**config.mk**
```make
export PLATFORM = ihp-sg13g2
export DESIGN_NAME = sync_fifo_ctrl
export DESIGN_NICKNAME = d
export VERILOG_FILES = /design/src/rtl/sync_fifo_ctrl_pkg.sv /design/src/rtl/fifo_out_buf.sv /design/src/rtl/sync_fifo_ctrl.sv
export SDC_FILE = /design/constraint.sdc
export NUM_CORES = 1
export LEC_CHECK = 0
export ABC_AREA = 1
export BUFFER_PORTS_ARGS = -buffer_cell sg13g2_buf_2
export CORE_MARGIN = 20
export CORE_UTILIZATION = 53
export DETAILED_ROUTE_END_ITERATION = 6
export PLACE_DENSITY = 0.8
export SLEW_MARGIN = 20
export SYNTH_ARGS = -nofsm -noshare
export SYNTH_HDL_FRONTEND = slang
export SYNTH_SLANG_ARGS = --single-unit
```
**constraint.sdc**
```tcl
create_clock -name clk -period 2.5 [get_ports clk]
set_input_delay 0.25 -clock clk [delete_from_list [all_inputs] [get_ports clk]]
set_output_delay 0.25 -clock clk [all_outputs]
set_load 0.05 [all_outputs]
```
**src/rtl/sync_fifo_ctrl_pkg.sv**
```systemverilog
// sync_fifo_ctrl_pkg: shared constants and handshake helpers for the FIFO controller
package sync_fifo_ctrl_pkg;
  localparam int CNT_EXTRA = 2;
  function automatic int depth(input int aw);
    return 1 << aw;
  endfunction
  function automatic logic fire(input logic valid, input logic ready);
    return valid & ready;
  endfunction
endpackage

```
**src/rtl/fifo_out_buf.sv**
```systemverilog
// fifo_out_buf: 2-entry output buffer with bypass of the arriving RAM word into an empty head
module fifo_out_buf #(
  parameter int DATA_WIDTH = 32
) (
  input  logic                  clk,
  input  logic                  rst_n,
  input  logic                  flush,
  input  logic                  load,
  input  logic [DATA_WIDTH-1:0] load_data,
  input  logic                  pop,
  output logic                  head_valid,
  output logic [DATA_WIDTH-1:0] head_data,
  output logic [1:0]            occ
);
  logic                  v0, v1, p0v, p1v, ld;
  logic [DATA_WIDTH-1:0] d0, d1, p0d;
  assign head_valid = v0 | load;
  assign head_data  = (~v0 & load) ? load_data : d0;
  assign occ        = {v0 & v1, v0 ^ v1};
  // ld is the returning word still present after this cycle's pop (a bypassed word popped at once is gone)
  always_comb begin
    p0v = pop ? v1 : v0;
    p0d = pop ? d1 : d0;
    p1v = pop ? 1'b0 : v1;
    ld  = load & ~(pop & ~v0);
  end
  always_ff @(posedge clk or negedge rst_n) begin
    if (!rst_n) begin
      v0 <= 1'b0;
      v1 <= 1'b0;
      d0 <= '0;
      d1 <= '0;
    end else if (flush) begin
      v0 <= 1'b0;
      v1 <= 1'b0;
      d0 <= '0;
      d1 <= '0;
    end else begin
      v0 <= p0v | ld;
      d0 <= p0v ? p0d : ld ? load_data : d0;
      v1 <= p1v | (ld & p0v);
      d1 <= (ld & p0v & ~p1v) ? load_data : d1;
    end
  end
endmodule

```
**src/rtl/sync_fifo_ctrl.sv**
```systemverilog
// sync_fifo_ctrl: FWFT FIFO controller over an external 1-cycle-read simple dual-port RAM
module sync_fifo_ctrl
  import sync_fifo_ctrl_pkg::*;
#(
  parameter int DATA_WIDTH = 32,
  parameter int ADDR_WIDTH = 14
) (
  input  logic                    clk,
  input  logic                    rst_n,
  input  logic                    flush,
  input  logic                    s_valid,
  output logic                    s_ready,
  input  logic [DATA_WIDTH-1:0]   s_data,
  output logic                    m_valid,
  input  logic                    m_ready,
  output logic [DATA_WIDTH-1:0]   m_data,
  output logic [ADDR_WIDTH+1:0]   count,
  output logic                    ram_w_ena,
  output logic [ADDR_WIDTH-1:0]   ram_w_addr,
  output logic [DATA_WIDTH-1:0]   ram_w_data,
  output logic                    ram_r_ena,
  output logic [ADDR_WIDTH-1:0]   ram_r_addr,
  input  logic [DATA_WIDTH-1:0]   ram_r_data
);
  localparam int CW = ADDR_WIDTH + CNT_EXTRA;
  localparam logic [ADDR_WIDTH:0] FULL = (ADDR_WIDTH+1)'(depth(ADDR_WIDTH));
  logic [ADDR_WIDTH-1:0] wr_ptr, rd_ptr;
  logic [ADDR_WIDTH:0]   ram_cnt;
  logic                  rd_pending, push, pop, issue, head_valid;
  logic [1:0]            occ;
  assign s_ready    = rst_n & ~flush & (ram_cnt != FULL);
  assign m_valid    = head_valid & ~flush;
  assign push       = fire(s_valid, s_ready);
  assign pop        = fire(m_valid, m_ready);
  // a pending return already owns a buffer slot, so only issue when one stays free after this pop
  assign issue      = rst_n & ~flush & (ram_cnt != '0) &
                      (({1'b0, occ} + {2'b0, rd_pending}) < (3'd2 + {2'b0, pop}));
  assign ram_w_ena  = push;
  assign ram_w_addr = wr_ptr;
  assign ram_w_data = s_data;
  assign ram_r_ena  = issue;
  assign ram_r_addr = rd_ptr;
  fifo_out_buf #(.DATA_WIDTH(DATA_WIDTH)) u_buf (
    .clk       (clk),
    .rst_n     (rst_n),
    .flush     (flush),
    .load      (rd_pending),
    .load_data (ram_r_data),
    .pop       (pop),
    .head_valid(head_valid),
    .head_data (m_data),
    .occ       (occ)
  );
  always_ff @(posedge clk or negedge rst_n) begin
    if (!rst_n) begin
      wr_ptr     <= '0;
      rd_ptr     <= '0;
      ram_cnt    <= '0;
      rd_pending <= 1'b0;
      count      <= '0;
    end else if (flush) begin
      wr_ptr     <= '0;
      rd_ptr     <= '0;
      ram_cnt    <= '0;
      rd_pending <= 1'b0;
      count      <= '0;
    end else begin
      wr_ptr     <= wr_ptr + ADDR_WIDTH'(push);
      rd_ptr     <= rd_ptr + ADDR_WIDTH'(issue);
      ram_cnt    <= ram_cnt + (ADDR_WIDTH+1)'(push) - (ADDR_WIDTH+1)'(issue);
      rd_pending <= issue;
      count      <= count + CW'(push) - CW'(pop);
    end
  end
endmodule

```
; Word-level counts from Yosys, hierarchy flattened
; Index checks and enable logic that the tools add are counted.
[totals]
out_inout_bits = 112
register_bits = 126
[op_classes]
add_sub_neg = 8
bitwise_logic = 21
order_cmp = 1
eq_ne = 2
reduce_logical = 4
n_mux = 16
[op_table]
columns = cell, n
row1 = 32-bit 2-to-1 mux, 7
row2 = 14-bit by 1-bit adder with 14-bit output, 2
row3 = 14-bit 2-to-1 mux, 2
row4 = 16-bit by 1-bit adder with 16-bit output, 1
row5 = 16-bit 2-to-1 mux, 1
row6 = 16-bit by 1-bit subtractor with 16-bit output, 1
row7 = 15-bit by 1-bit adder with 15-bit output, 1
row8 = 15-bit 2-to-1 mux, 1
row9 = "15-bit != test, second input constant", 1
row10 = 15-bit nonzero test, 1
row11 = 15-bit by 1-bit subtractor with 15-bit output, 1
row12 = 1-bit bitwise AND, 13
row13 = 1-bit 2-to-1 mux, 5
row14 = 1-bit NOT, 4
row15 = 2-bit by 1-bit adder with 3-bit output, 1
row16 = "2-bit by 1-bit adder with 3-bit output, first input constant", 1
row17 = 3-bit less-than comparator, 1
row18 = "3-bit != test, second input constant", 1
row19 = 1-bit bitwise OR, 3
row20 = 3-bit nonzero test, 1
row21 = 2-bit AND reduction, 1
row22 = 2-bit nonzero test, 1
row23 = 1-bit bitwise XOR, 1

; Logic depth before layout (Yosys ltp)
; Gate-level depths: netlist of the first run.
[logic_depth]
word_depth = 10
mapped_depth = 29
ltp_nobuf = 28

; By module
; A second synthesis of the first run with hierarchy kept.
[unflattened]
hier_cells = 944
area_unflattened_um2 = 13424.7
[modules_own_cells]
columns = module, area_each_um2, seq_area_each_um2, cells_each, instances
row1 = sync_fifo_ctrl, 6762.3, 2939.3, 495, 1
row2 = fifo_out_buf, 6662.5, 3233.3, 449, 1

; Least setup slack after synthesis of the first run
; No wires, ideal clock.
[synth_timing]
kind = input -> register
start = input flush
end = register rd_ptr[13] (netlist: ram_r_addr[13])
stages = 29
slack_ns = 0.208
arrival_time_ns = 2.166
setup_ns = 0.126
path_buffers = 1
path_cell_list = buf_16 -> inv_8 -> nor2b_2 -> nand3_1 -> nand2_2 -> nand2_2 -> nand2_2 -> nand2_2 -> inv_4 -> nand2_2 -> inv_2 -> nand2_2 -> inv_4 -> nand2_2 -> inv_2 -> nand2_2 -> inv_4 -> nand2_2 -> nor2b_2 -> nand2_2 -> inv_2 -> nand2_2 -> nor2b_2 -> nand2_2 -> nor2b_2 -> nand2_2 -> nor2b_2 -> nor2_1 -> nor3_2
[synth_between]
elab_chain_cells = 8
elab_cells_between_ends = 10
[synth_rtl]
columns = item, line
row1 = start: declaration, sync_fifo_ctrl.sv:10  ; input logic flush,
row2 = 1-bit NOT, sync_fifo_ctrl.sv:32  ; assign m_valid = head_valid & ~flush;
row3 = 1-bit bitwise AND, sync_fifo_ctrl.sv:32
row4 = named net m_valid, sync_fifo_ctrl.sv:14  ; output logic m_valid,
row5 = 1-bit bitwise AND, sync_fifo_ctrl_pkg.sv:8  ; return valid & ready;
row6 = 2-bit by 1-bit adder with 3-bit output, sync_fifo_ctrl.sv:37  ; (({1'b0, occ} + {2'b0, rd_pending}) < (3'd2 + {2'b0, pop}));
row7 = 3-bit less-than comparator, sync_fifo_ctrl.sv:37
row8 = 1-bit bitwise AND, sync_fifo_ctrl.sv:36  ; assign issue = rst_n & ~flush & (ram_cnt != '0) &
row9 = named net ram_r_ena, sync_fifo_ctrl.sv:21  ; output logic ram_r_ena,
row10 = 14-bit by 1-bit adder with 14-bit output, sync_fifo_ctrl.sv:69  ; rd_ptr <= rd_ptr + ADDR_WIDTH'(issue);
row11 = 14-bit 2-to-1 mux, sync_fifo_ctrl.sv:61  ; end else if (flush) begin
row12 = end signal: assignment, sync_fifo_ctrl.sv:69
row13 = end: declaration, sync_fifo_ctrl.sv:27  ; logic [ADDR_WIDTH-1:0] wr_ptr, rd_ptr;
; The timed path passes the listed nets, and every way through them passes these cells.
; A chain may end at the register's enable or synchronous reset.

; Final worst setup path of the first run
[layout_timing]
start = register ram_cnt[7]
end = register count[14]
[layout_between]
elab_chain_cells = 6
[layout_rtl]
columns = item, line
row1 = start: declaration, sync_fifo_ctrl.sv:28  ; logic [ADDR_WIDTH:0] ram_cnt;
row2 = start signal: assignment, sync_fifo_ctrl.sv:70  ; ram_cnt <= ram_cnt + (ADDR_WIDTH+1)'(push) - (ADDR_WIDTH+1)'(issue);
row3 = 15-bit != test, sync_fifo_ctrl.sv:31  ; assign s_ready = rst_n & ~flush & (ram_cnt != FULL);
row4 = 1-bit bitwise AND, sync_fifo_ctrl.sv:31
row5 = 1-bit bitwise AND, sync_fifo_ctrl_pkg.sv:8
row6 = 16-bit by 1-bit adder with 16-bit output, sync_fifo_ctrl.sv:72  ; count <= count + CW'(push) - CW'(pop);
row7 = 16-bit by 1-bit subtractor with 16-bit output, sync_fifo_ctrl.sv:72
row8 = 16-bit 2-to-1 mux, sync_fifo_ctrl.sv:61
row9 = end signal: assignment, sync_fifo_ctrl.sv:72
row10 = end: declaration, sync_fifo_ctrl.sv:17  ; output logic [ADDR_WIDTH+1:0] count,
; Every way passes these cells.

==> results.txt, run 1 <==
----------------------------------------------------
[Clock network]
  Total number of clock tree sinks ... 126
  CTS clock-pin slew for the worst setup and hold paths ... 20 ps
  Library cell used as clock root buffer ... sg13g2_buf_8
  Count of hold buffers inserted by post-cts repair ... 0
  Skew-Pair Late Insertion Delay ... 370 ps
  CTS Buffer Depth ... 3
  CTS tree ... built
  CTS Buf Count ... 49
  Maximum level of the CTS H-tree ... 5

[Status]
  Result of the run ... finished with violations
  Violated checks ... fanout limit

[Floorplan]
  Horizontal die dimension ... 196 um
  Die height ... 196 um
  Total number of tap cells ... 0
  Core area ... 23400 um2
  Top Ports ... 181
  Row Count ... 40
  Starting utilization of the core area ... 54.8%
  Full die area ... 38300 um2

[Critical path]
  Data required time at the worst endpoint ... 2740 ps
  Kind of end point of the critical path ... flop
  Setup crit start kind ... flop
  Worst r2r src ... ram_cnt[7]$_DFF_PN0_
  Longest individual stage delay on the worst path ... 220 ps
  Crit Path Category ... reg2reg
  Worst Path Max Fanout ... 5
  Critical register-to-register path endpoint ... count[14]$_DFF_PN0_
  Critical path arrival ... 2480 ps
  Register-to-register setup slack ... 260 ps
  Worst r2r path cells ... 21
  Crit-path slowest cell ... sg13g2_dfrbpq_1
  CP dominant cell by count ... sg13g2_nand2_1
  Critical path cell sequence ... nor2_1, nand2_1, nor2_2, nand3_1, nand3_1, buf_1, nand3_1, nand2_1, nand2_2, nand2_1, nand2_1, o21ai_1, nand2_1, inv_1, nand2_1, nand2_1, nand2_1, a21oi_1, nand2_1, and3_1, nor3_1

[Yosys]
  Dominant combinational cell family by area after synthesis ... simple AND/OR/NAND/NOR gates
  Proportion of netlist area held by the largest area contributor ... 48.1%
  Xor and xnor fraction of the mapped netlist area ... 3.17%
  #FFs+latches synth ... 126
  Synthesized-area fraction occupied by ao, oa, aoi and oai cells ... 13.7%
  Post-Synthesis Cells ... 927
  Cell types with the largest area share after synthesis ... sg13g2_dfrbpq_1 48%, sg13g2_o21ai_1 9.6%, sg13g2_nand2_1 7.2%, sg13g2_inv_1 5.0%, sg13g2_nor2_1 4.9%
  Area share of and/or/nand/nor cells after synthesis ... 24.3%
  Share of cell area taken by muxes after synthesis ... 0%
  Number of different library cells in the post-synthesis netlist ... 27
  Sequential share of the synthesized area ... 48.1%
  Mean area per synthesized cell ... 13.8 um2
  Post-Synthesis Net Count ... 996
  Top cell type by total area after synthesis ... sg13g2_dfrbpq_1
  Synth warnings ... 1
  Area of the mapped netlist ... 12800 um2

[Timing]
  Transition time at the pin with the least slew margin ... 423 ps
  Final slew viol count ... 0
  Period utilisation layout ... 89.8%
  Highest clock rate ... 0.446 GHz
  Post-Route Skew ... 7.36 ps
  Setup repair after global routing missed its margin ... true
  Headroom to the max-slew limit ... 83.1%
  Final count of hold timing violations ... 0
  Max-fanout violation count ... 1
  Clock period minus worst slack ... 2240 ps
  Post-route setup slack ... 256 ps
  Final setup fails ... 0

[Worst hold path]
  Critical hold path startpoint ... ram_r_data[27]
  Hold path endpoint ... u_buf.d1[27]$_DFFE_PN0P_
  Number of stages on the worst hold path ... 3
  Tightest Hold Check Type ... in2reg

[Job]
  Max-cap violation count ... 0

[GRT]
  Antenna violations before repair ... 0
  Vias in the first global route ... 6320
  Largest net degree at the start of global routing ... 17
  Overflow after GRT ... 0
  Global-route wire length before repair ... 39.3 mm
  Total Routing Usage GR ... 8.66%

[Finish]
  Layout overhead on the synthesized area ... 19.8%
  Number of nets in the layout ... 1168
  Most frequent cells in the layout ... 136 x sg13g2_o21ai_1, 128 x sg13g2_nand2_1, 126 x sg13g2_dfrbpq_1
  Design area ... 15400 um2
  Most common cell after layout, fill and taps aside ... sg13g2_o21ai_1
  Core occupancy in the finished layout ... 65.6%
  Antenna diode count ... 0
  Fraction of final layout cells with drive strength greater than 1 ... 20.7%

[Place]
  GP Congestion ... 0.560
  IO buf count ... 116
  Area after detailed placement ... 13900 um2
  Pre-CTS worst setup slack ... 196 ps
  HPWL after detailed placement ... 18.7 mm

[Detailed routing]
  Detailed-routing iteration count for the pre-antenna-repair pass ... 4
  Number of vias after detailed routing ... 6225
  Number of vias per cell after detailed routing ... 5.66
  Post-detailed-routing wire length ... 24.5 mm
  Per-cell routed wire length ... 22.3 um
  Residual DRC count ... 0
  Number of nets still failing antenna checks after routing ... 0
  Count of routing violations after the opening detailed-route iteration ... 262

[Power and ir drop]
  Total power after layout ... 7.81 mW
  Static leakage ... 609 nW
  Largest vdd supply drop ... 5080 uV
  Pwr per Cell Area ... 508 nW/um2

----------------------------------------------------
power by group:
part | switching, mW | internal, mW
logic | 1.27 | 0.628
clock network | 0.756 | 1.89
registers | 0.162 | 3.10
critical path: cells and delay by family, from the launching register on:
kind / cells / cell delay, ps
flops: 1 / 220
buf+inv: 2 / 160
compound gates: 2 / 240
simple gates: 17 / 1480
cell families after synthesis:
group / count (synthesis)
simple gates: 374
buf+inv: 206
compound gates: 193
flops: 126
xor+xnor: 28
layer usage:
layer / global-route usage [%] / up-vias / wire length, um
Metal5: 0 / - / 0
Metal4: 0.162 / 0 / 538
Metal3: 13.3 / 118 / 10600
Metal2: 22.2 / 2734 / 13300
Metal1: - / 3373 / -
cells in the mapped netlist, drive strengths merged:
master / n
nor3: 41
nor2b: 16
nand4: 3
dlygate4sd2: 1
xnor2: 9
and3: 4
a21o: 1
nand2: 157
inv: 134
nor2: 88
a21oi: 56
xor2: 19
buf: 71
and2: 4
o21ai: 136
dfrbpq: 126
nand3: 56
nand2b: 5
area by class of cell:
class | instances | area (um2)
fill | 1174 | 8070
sequential | 126 | 6170
multi-input combinational | 595 | 5290
timing repair buffer | 193 | 1620
clock buffer | 49 | 1500
inverter | 134 | 782
clock inverter | 2 | 10.9
per-stage QoR:
step | TNS [ps] | hold WS, ps | cells
floorplan | 0 | 280 | 927
global placement | 0 | 291 | 1047
detailed placement | 0 | 293 | 1047
CTS | 0 | 45.2 | 1098
global route | -5.28 | 44.4 | 1099
finish | 0 | 66.6 | 1099
registers in the layout, indices dropped and copies added (netlist names):
| name | count |
|---|---|
| ram_w_addr | 14 |
| u_buf.d0 | 32 |
| u_buf.v0 | 1 |
| rd_pending | 1 |
| ram_cnt | 15 |
| ram_r_addr | 14 |
| u_buf.d1 | 32 |
| u_buf.v1 | 1 |
| count | 16 |
worst max path at each step:
| stage | endpoint | slack (ps) | startpoint |
|---|---|---|---|
| 2_1_floorplan | ram_r_addr[13]$_DFF_PN0_ | 210 | flush |
| 4_1_cts | count[14]$_DFF_PN0_ | 200 | ram_cnt[6]$_DFF_PN0_ |
| 3_5_place_dp | count[14]$_DFF_PN0_ | 200 | rst_n |
| 3_3_place_gp | count[13]$_DFF_PN0_ | 200 | rst_n |
| 6_report | count[14]$_DFF_PN0_ | 260 | ram_cnt[7]$_DFF_PN0_ |
| 5_1_grt | count[13]$_DFF_PN0_ | -5 | ram_cnt[7]$_DFF_PN0_ |
timing repair:
action / CTS / global route
endpoints found under the hold margin: 0 / 0
gates resized for setup: 0 / 1
setup endpoints to repair: 0 / 5
setup buffers: 0 / 1
Power figures use the tool's default switching activity.
==> inputs of run 2 (changes only) <==
- BUFFER_PORTS_ARGS: -buffer_cell sg13g2_buf_2 -> -buffer_cell sg13g2_buf_1
==> results.txt, run 2 (synthesis results as in run 1) <==
----------------------------------------------------
[Critical path]
  Longest individual stage delay on the worst path ... 210 ps (was 220 ps)
  Critical path arrival ... 2460 ps (was 2480 ps)
  Critical path cell sequence ... nor2_1, nand2_1, nor2_1, nand3_1, nand3_1, xnor2_1, nor2b_2, nand2_2, inv_1, nand2_1, nand2_2, nand3_1, nand2_1, nand3_1, nand2_1, nand2_2, o21ai_1, nand2_2, nand3_1, nand2_1, nor2_1 (was nor2_1, nand2_1, nor2_2, nand3_1, nand3_1, buf_1, nand3_1, nand2_1, nand2_2, nand2_1, nand2_1, o21ai_1, nand2_1, inv_1, nand2_1, nand2_1, nand2_1, a21oi_1, nand2_1, and3_1, nor3_1)
  Worst Path Max Fanout ... 4 (was 5)
  Crit Path Category ... reg2reg (unchanged)
  Data required time at the worst endpoint ... 2750 ps (was 2740 ps)
  Kind of end point of the critical path ... flop (unchanged)
  Setup crit start kind ... flop (unchanged)
  Crit-path slowest cell ... sg13g2_dfrbpq_1 (unchanged)

[Finish]
  Top Registers ... u_buf.d0 (32), u_buf.d1 (32), count (16) (unchanged)
  Final cell count without fillers ... 1095 (was 1099)
  Number of nets in the layout ... 1164 (was 1168)
  Antenna diode count ... 0 (unchanged)
  Most frequent cells in the layout ... 188 x sg13g2_buf_1, 136 x sg13g2_o21ai_1, 127 x sg13g2_nand2_1 (was 136 x sg13g2_o21ai_1, 128 x sg13g2_nand2_1, 126 x sg13g2_dfrbpq_1)
  Fraction of final layout cells with drive strength greater than 1 ... 10.0% (was 20.7%)
  Design area ... 15100 um2 (was 15400 um2)
  Fill count ... 1214 (was 1174)
  Layout overhead on the synthesized area ... 17.9% (was 19.8%)
  Most common cell after layout, fill and taps aside ... sg13g2_buf_1 (was sg13g2_o21ai_1)

[Timing]
  Final slew viol count ... 0 (unchanged)
  Post-route setup slack ... 285 ps (was 256 ps)
  Post-Route Skew ... 9.70 ps (was 7.36 ps)
  Highest clock rate ... 0.451 GHz (was 0.446 GHz)
  Period utilisation layout ... 88.6% (was 89.8%)
  Final setup fails ... 0 (unchanged)
  Hold Slack ... 77.6 ps (was 66.6 ps)
  Headroom to the max-slew limit ... 85.8% (was 83.1%)
  Max-fanout violation count ... 1 (unchanged)
  Final count of hold timing violations ... 0 (unchanged)
  Transition time at the pin with the least slew margin ... 357 ps (was 423 ps)
  Clock period minus worst slack ... 2210 ps (was 2240 ps)

[Place]
  Pre-CTS worst setup slack ... 234 ps (was 196 ps)
  GP Congestion ... 0.559 (was 0.560)
  Number of cells after detailed placement ... 1044 (was 1047)
  Area after detailed placement ... 13600 um2 (was 13900 um2)
  IO buf count ... 116 (unchanged)
  HPWL after detailed placement ... 18.7 mm (about the same)

[Clock network]
  Skew-Pair Late Insertion Delay ... 370 ps (about the same)
  Setup Fix Bufs, Post-CTS ... 0 (unchanged)
  Library cell used as clock root buffer ... sg13g2_buf_8 (unchanged)
  CTS clock-pin slew for the worst setup and hold paths ... 20 ps (about the same)
  CTS Buffer Depth ... 3 (unchanged)
  CTS Buf Count ... 49 (unchanged)
  Maximum level of the CTS H-tree ... 5 (unchanged)
  Total number of clock tree sinks ... 126 (unchanged)
  CTS tree ... built (unchanged)

[Floorplan]
  Row Count ... 40 (unchanged)
  Starting utilization of the core area ... 54.8% (unchanged)
  Horizontal die dimension ... 196 um (unchanged)
  Full die area ... 38300 um2 (unchanged)
  Top Ports ... 181 (unchanged)
  Die height ... 196 um (unchanged)
  Total number of tap cells ... 0 (unchanged)
  Core area ... 23400 um2 (unchanged)

[GRT]
  Overflow after GRT ... 0 (unchanged)
  Total Routing Usage GR ... 8.66% (about the same)
  Vias in the first global route ... 6267 (was 6320)
  Antenna violations before repair ... 0 (unchanged)
  Largest net degree at the start of global routing ... 17 (unchanged)
  Global-route wire length before repair ... 39.3 mm (about the same)

[Detailed routing]
  Number of nets still failing antenna checks after routing ... 0 (unchanged)
  Count of routing violations after the opening detailed-route iteration ... 283 (was 262)
  Number of vias per cell after detailed routing ... 5.72 (was 5.66)
  Number of vias after detailed routing ... 6268 (was 6225)
  Post-detailed-routing wire length ... 24.4 mm (was 24.5 mm)
  Detailed-routing iteration count for the pre-antenna-repair pass ... 5 (was 4)
  Per-cell routed wire length ... 22.2 um (was 22.3 um)
  Residual DRC count ... 0 (unchanged)

[Job]
  Max-cap violation count ... 0 (unchanged)

[Power and ir drop]
  Pwr per Cell Area ... 512 nW/um2 (was 508 nW/um2)
  Largest vdd supply drop ... 8690 uV (was 5080 uV)
  Static leakage ... 611 nW (was 609 nW)
  Total power after layout ... 7.75 mW (was 7.81 mW)

[Status]
  Result of the run ... finished with violations (unchanged)
  Violated checks ... fanout limit (unchanged)

[Worst hold path]
  Tightest Hold Check Type ... in2reg (unchanged)

----------------------------------------------------
run 2: changes by cell type in the layout (fill, tap and decap cells not counted), sizes merged:
cell | before | now
buf | 242 | 238
run 2: repair_timing:
| item | in CTS | in global routing |
|---|---|---|
| hold buffers | 0 | 0 |
| endpoints found under the setup margin | 0 | 2 |
| gates resized for setup | 0 | 2 |
| hold endpoints to repair | 0 | 0 |
run 2: metal layers:
metal	wire length [um]	vias to the layer above	global-route usage [%]
Metal1	-	3370	-
Metal2	12500	2768	21.1
Metal3	11100	128	14.0
Metal4	700	2	0.301
Metal5	10	-	0
run 2: area by class of cell:
class,instances,area (um2),area share [%]
multi-input cells,595,5290,35.0
flip-flops and latches,126,6170,40.8
clock inverters,2,10.9,0.0719
repair buffers,189,1370,9.08
clock buffers,49,1500,9.94
inverters,134,782,5.17
run 2: path summary, 6_finish.rpt:
kind,start,end,slack (ps),cells after the start
setup / recovery,ram_cnt[12]$_DFF_PN0_,count[13]$_DFF_PN0_,290,21
hold / removal,ram_r_data[12],u_buf.d1[12]$_DFFE_PN0P_,80,3
setup reg to reg,ram_cnt[12]$_DFF_PN0_,count[13]$_DFF_PN0_,290,21
hold reg to reg,u_buf.d0[15]$_DFFE_PN0P_,u_buf.d0[15]$_DFFE_PN0P_,300,2
max in group asynchronous,rst_n,u_buf.d1[1]$_DFFE_PN0P_,1160,6
min in group asynchronous,rst_n,rd_pending$_DFF_PN0_,340,2
run 2: power breakdown:
part	switching (mW)	internal, mW
Combinational	1.26	0.581
Clock	0.756	1.90
Sequential	0.163	3.10
Total	2.18	5.57
run 2: critical path, delay by kind of cell (launching register included):
family | cells | cell delay [ps]
and+or+nand+nor | 18 | 1520
DFF | 1 | 210
AOI/OAI and AO/OA | 1 | 180
xor gates and xnor gates | 1 | 120
buffers and inverters | 1 | 50
run 2: stage by stage:
stage	TNS [ps]	util, %
floorplan	0	-
global placement	0	58.1
detailed placement	0	58.1
CTS	0	64.5
global route	-10.8	64.6
finish	0	64.6
==> inputs of run 3 (changes only) <==
- SETUP_SLACK_MARGIN: default -> 0.5
==> results.txt, run 3 (synthesis results as in run 1) <==
----------------------------------------------------
[Finish]
  Core occupancy in the finished layout ... 69.9% (was 64.6%)
  Number of nets in the layout ... 1295 (was 1164)
  Fraction of final layout cells with drive strength greater than 1 ... 16.0% (was 10.0%)
  Layout overhead on the synthesized area ... 27.7% (was 17.9%)
  Most frequent cells in the layout ... 304 x sg13g2_buf_1, 136 x sg13g2_o21ai_1, 113 x sg13g2_inv_1 (was 188 x sg13g2_buf_1, 136 x sg13g2_o21ai_1, 127 x sg13g2_nand2_1)
  Most common cell after layout, fill and taps aside ... sg13g2_buf_1 (unchanged)
  Antenna diode count ... 0 (unchanged)
  Design area ... 16400 um2 (was 15100 um2)
  Top Registers ... u_buf.d0 (32), u_buf.d1 (32), count (16) (unchanged)

[Clock network]
  Skew-Pair Late Insertion Delay ... 370 ps (about the same)
  CTS clock-pin slew for the worst setup and hold paths ... 20 ps (about the same)
  CTS Buffer Depth ... 3 (unchanged)
  CTS Buf Count ... 49 (unchanged)
  Library cell used as clock root buffer ... sg13g2_buf_8 (unchanged)
  Maximum level of the CTS H-tree ... 5 (unchanged)
  Total number of clock tree sinks ... 126 (unchanged)
  CTS tree ... built (unchanged)

[Job]
  Max-cap violation count ... 0 (unchanged)

[Floorplan]
  Full die area ... 38300 um2 (unchanged)
  Core area ... 23400 um2 (unchanged)
  Die height ... 196 um (unchanged)
  Starting utilization of the core area ... 54.8% (unchanged)
  Total number of tap cells ... 0 (unchanged)
  Top Ports ... 181 (unchanged)
  Horizontal die dimension ... 196 um (unchanged)
  Row Count ... 40 (unchanged)

[GRT]
  Vias in the first global route ... 6442 (was 6267)
  Global-route wire length before repair ... 40.1 mm (was 39.3 mm)
  Antenna violations before repair ... 0 (unchanged)
  Total Routing Usage GR ... 8.88% (was 8.66%)
  Overflow after GRT ... 0 (unchanged)
  Largest net degree at the start of global routing ... 17 (unchanged)

[Critical path]
  Critical register-to-register path endpoint ... ram_cnt[11]$_DFF_PN0_ (was count[13]$_DFF_PN0_)
  Kind of end point of the critical path ... flop (unchanged)
  Worst r2r path cells ... 26 (was 21)
  Crit Path Category ... reg2reg (unchanged)
  Data required time at the worst endpoint ... 2740 ps (was 2750 ps)
  Critical path arrival ... 2430 ps (was 2460 ps)
  Cell type group with the largest total delay on the critical path ... buffers and inverters (was simple AND/OR/NAND/NOR gates)
  Worst r2r src ... ram_cnt[4]$_DFF_PN0_ (was ram_cnt[12]$_DFF_PN0_)
  Number of buffer and inverter stages on the critical path ... 18 (was 1)
  Register-to-register setup slack ... 310 ps (was 290 ps)
  CP dominant cell by count ... sg13g2_buf_1
  Setup crit start kind ... flop (unchanged)
  Crit-path slowest cell ... sg13g2_dfrbpq_2 (was sg13g2_dfrbpq_1)
  Longest individual stage delay on the worst path ... 180 ps (was 210 ps)
  Worst Path Max Fanout ... 2 (was 4)

[Detailed routing]
  Post-detailed-routing wire length ... 27.2 mm (was 24.4 mm)
  Residual DRC count ... 0 (unchanged)
  Number of vias per cell after detailed routing ... 5.65 (was 5.72)
  Count of routing violations after the opening detailed-route iteration ... 276 (was 283)
  Number of nets still failing antenna checks after routing ... 0 (unchanged)
  Per-cell routed wire length ... 22.2 um (about the same)
  Number of vias after detailed routing ... 6929 (was 6268)
  Detailed-routing iteration count for the pre-antenna-repair pass ... 4 (was 5)

[Timing]
  Setup repair after global routing missed its margin ... true
  Max-fanout violation count ... 1 (unchanged)
  Hold Slack ... 75.5 ps (was 77.6 ps)
  Sum of negative setup slack ... 0 ps (unchanged)
  Post-Route Skew ... 7.34 ps (was 9.70 ps)
  Clock period minus worst slack ... 2190 ps (was 2210 ps)
  Highest clock rate ... 0.458 GHz (was 0.451 GHz)
  Period utilisation layout ... 87.4% (was 88.6%)
  Final count of hold timing violations ... 0 (unchanged)
  Final setup fails ... 0 (unchanged)
  Final slew viol count ... 0 (unchanged)
  Headroom to the max-slew limit ... 82.9% (was 85.8%)
  Transition time at the pin with the least slew margin ... 428 ps (was 357 ps)

[Place]
  GP Congestion ... 0.554 (was 0.559)
  Area after detailed placement ... 13700 um2 (was 13600 um2)
  HPWL after detailed placement ... 18.5 mm (was 18.7 mm)
  IO buf count ... 116 (unchanged)

[Power and ir drop]
  Pwr per Cell Area ... 504 nW/um2 (was 512 nW/um2)
  Largest vdd supply drop ... 12200 uV (was 8690 uV)
  Static leakage ... 555 nW (was 611 nW)

[Worst hold path]
  Number of stages on the worst hold path ... 3 (unchanged)
  Tightest Hold Check Type ... in2reg (unchanged)
  Critical hold path startpoint ... ram_r_data[12] (unchanged)
  Hold path endpoint ... u_buf.d1[12]$_DFFE_PN0P_ (unchanged)

[Status]
  Violated checks ... fanout limit (unchanged)
  Result of the run ... finished with violations (unchanged)

----------------------------------------------------
run 3: cell count changes in the layout (fill, tap and decap cells not counted), sizes merged:
cell / delta
buf: +131
run 3: report_power, final:
part	internal, mW	total (mW)	switching (mW)
Clock	1.90	2.66	0.767
Combinational	0.833	2.36	1.53
Sequential	3.11	3.24	0.125
Total	5.84	8.26	2.42
run 3: cell type report:
class,instances,area (um2)
clock inverters,2,10.9
multi-input cells,595,5500
flip-flops and latches,126,6200
repair buffers,320,2370
fillers,1107,7050
clock buffers,49,1500
inverters,134,804
run 3: metal layers:
metal / wire, um / part of all wire (%) / vias to the layer above / global-route usage (%)
Metal2: 14500 / 53 / 3079 / 22.2
Metal4: 1040 / 3.8 / 0 / 0.0231
Metal5: 0 / 0 / - / 0
Metal1: - / - / 3646 / -
Metal3: 11700 / 43 / 204 / 14.2
run 3: worst max-delay path by stage:
stage	slack (ps)	start	to	cells after the start
after CTS	500	ram_cnt[0]$_DFF_PN0_	count[9]$_DFF_PN0_	23
after global placement	220	flush	count[13]$_DFF_PN0_	19
after detailed placement	130	flush	ram_r_addr[13]$_DFF_PN0_	29
after global routing	110	ram_cnt[4]$_DFF_PN0_	ram_cnt[11]$_DFF_PN0_	26
final	310	ram_cnt[4]$_DFF_PN0_	ram_cnt[11]$_DFF_PN0_	26
after floorplan	210	flush	ram_r_addr[13]$_DFF_PN0_	29
run 3: worst reg2reg max path, delay by kind of cell (launching register included):
kind	cells	stage delay (ps)
compound gates	2	170
xor+xnor	1	110
buf+inv	18	1240
flops	1	180
simple gates	5	350
run 3: repair_timing:
action                     4_1_cts  5_1_grt
gates resized for setup         37       47
setup endpoints to repair       20       32
pin swaps                        9       27
hold buffers                     0        0
setup buffers                   43       76
run 3: per-stage QoR:
| step | worst slack (ps) | cells | total power [mW] |
|---|---|---|---|
| 5_1_grt | 107 | 1226 | 8.62 |
| 3_5_place_dp | 131 | 1056 | 5.12 |
| 3_3_place_gp | 217 | 1056 | 5.08 |
| 6_report | 315 | 1226 | 8.26 |
| 2_1_floorplan | 208 | 927 | 4.74 |
| 4_1_cts | 501 | 1150 | 7.93 |
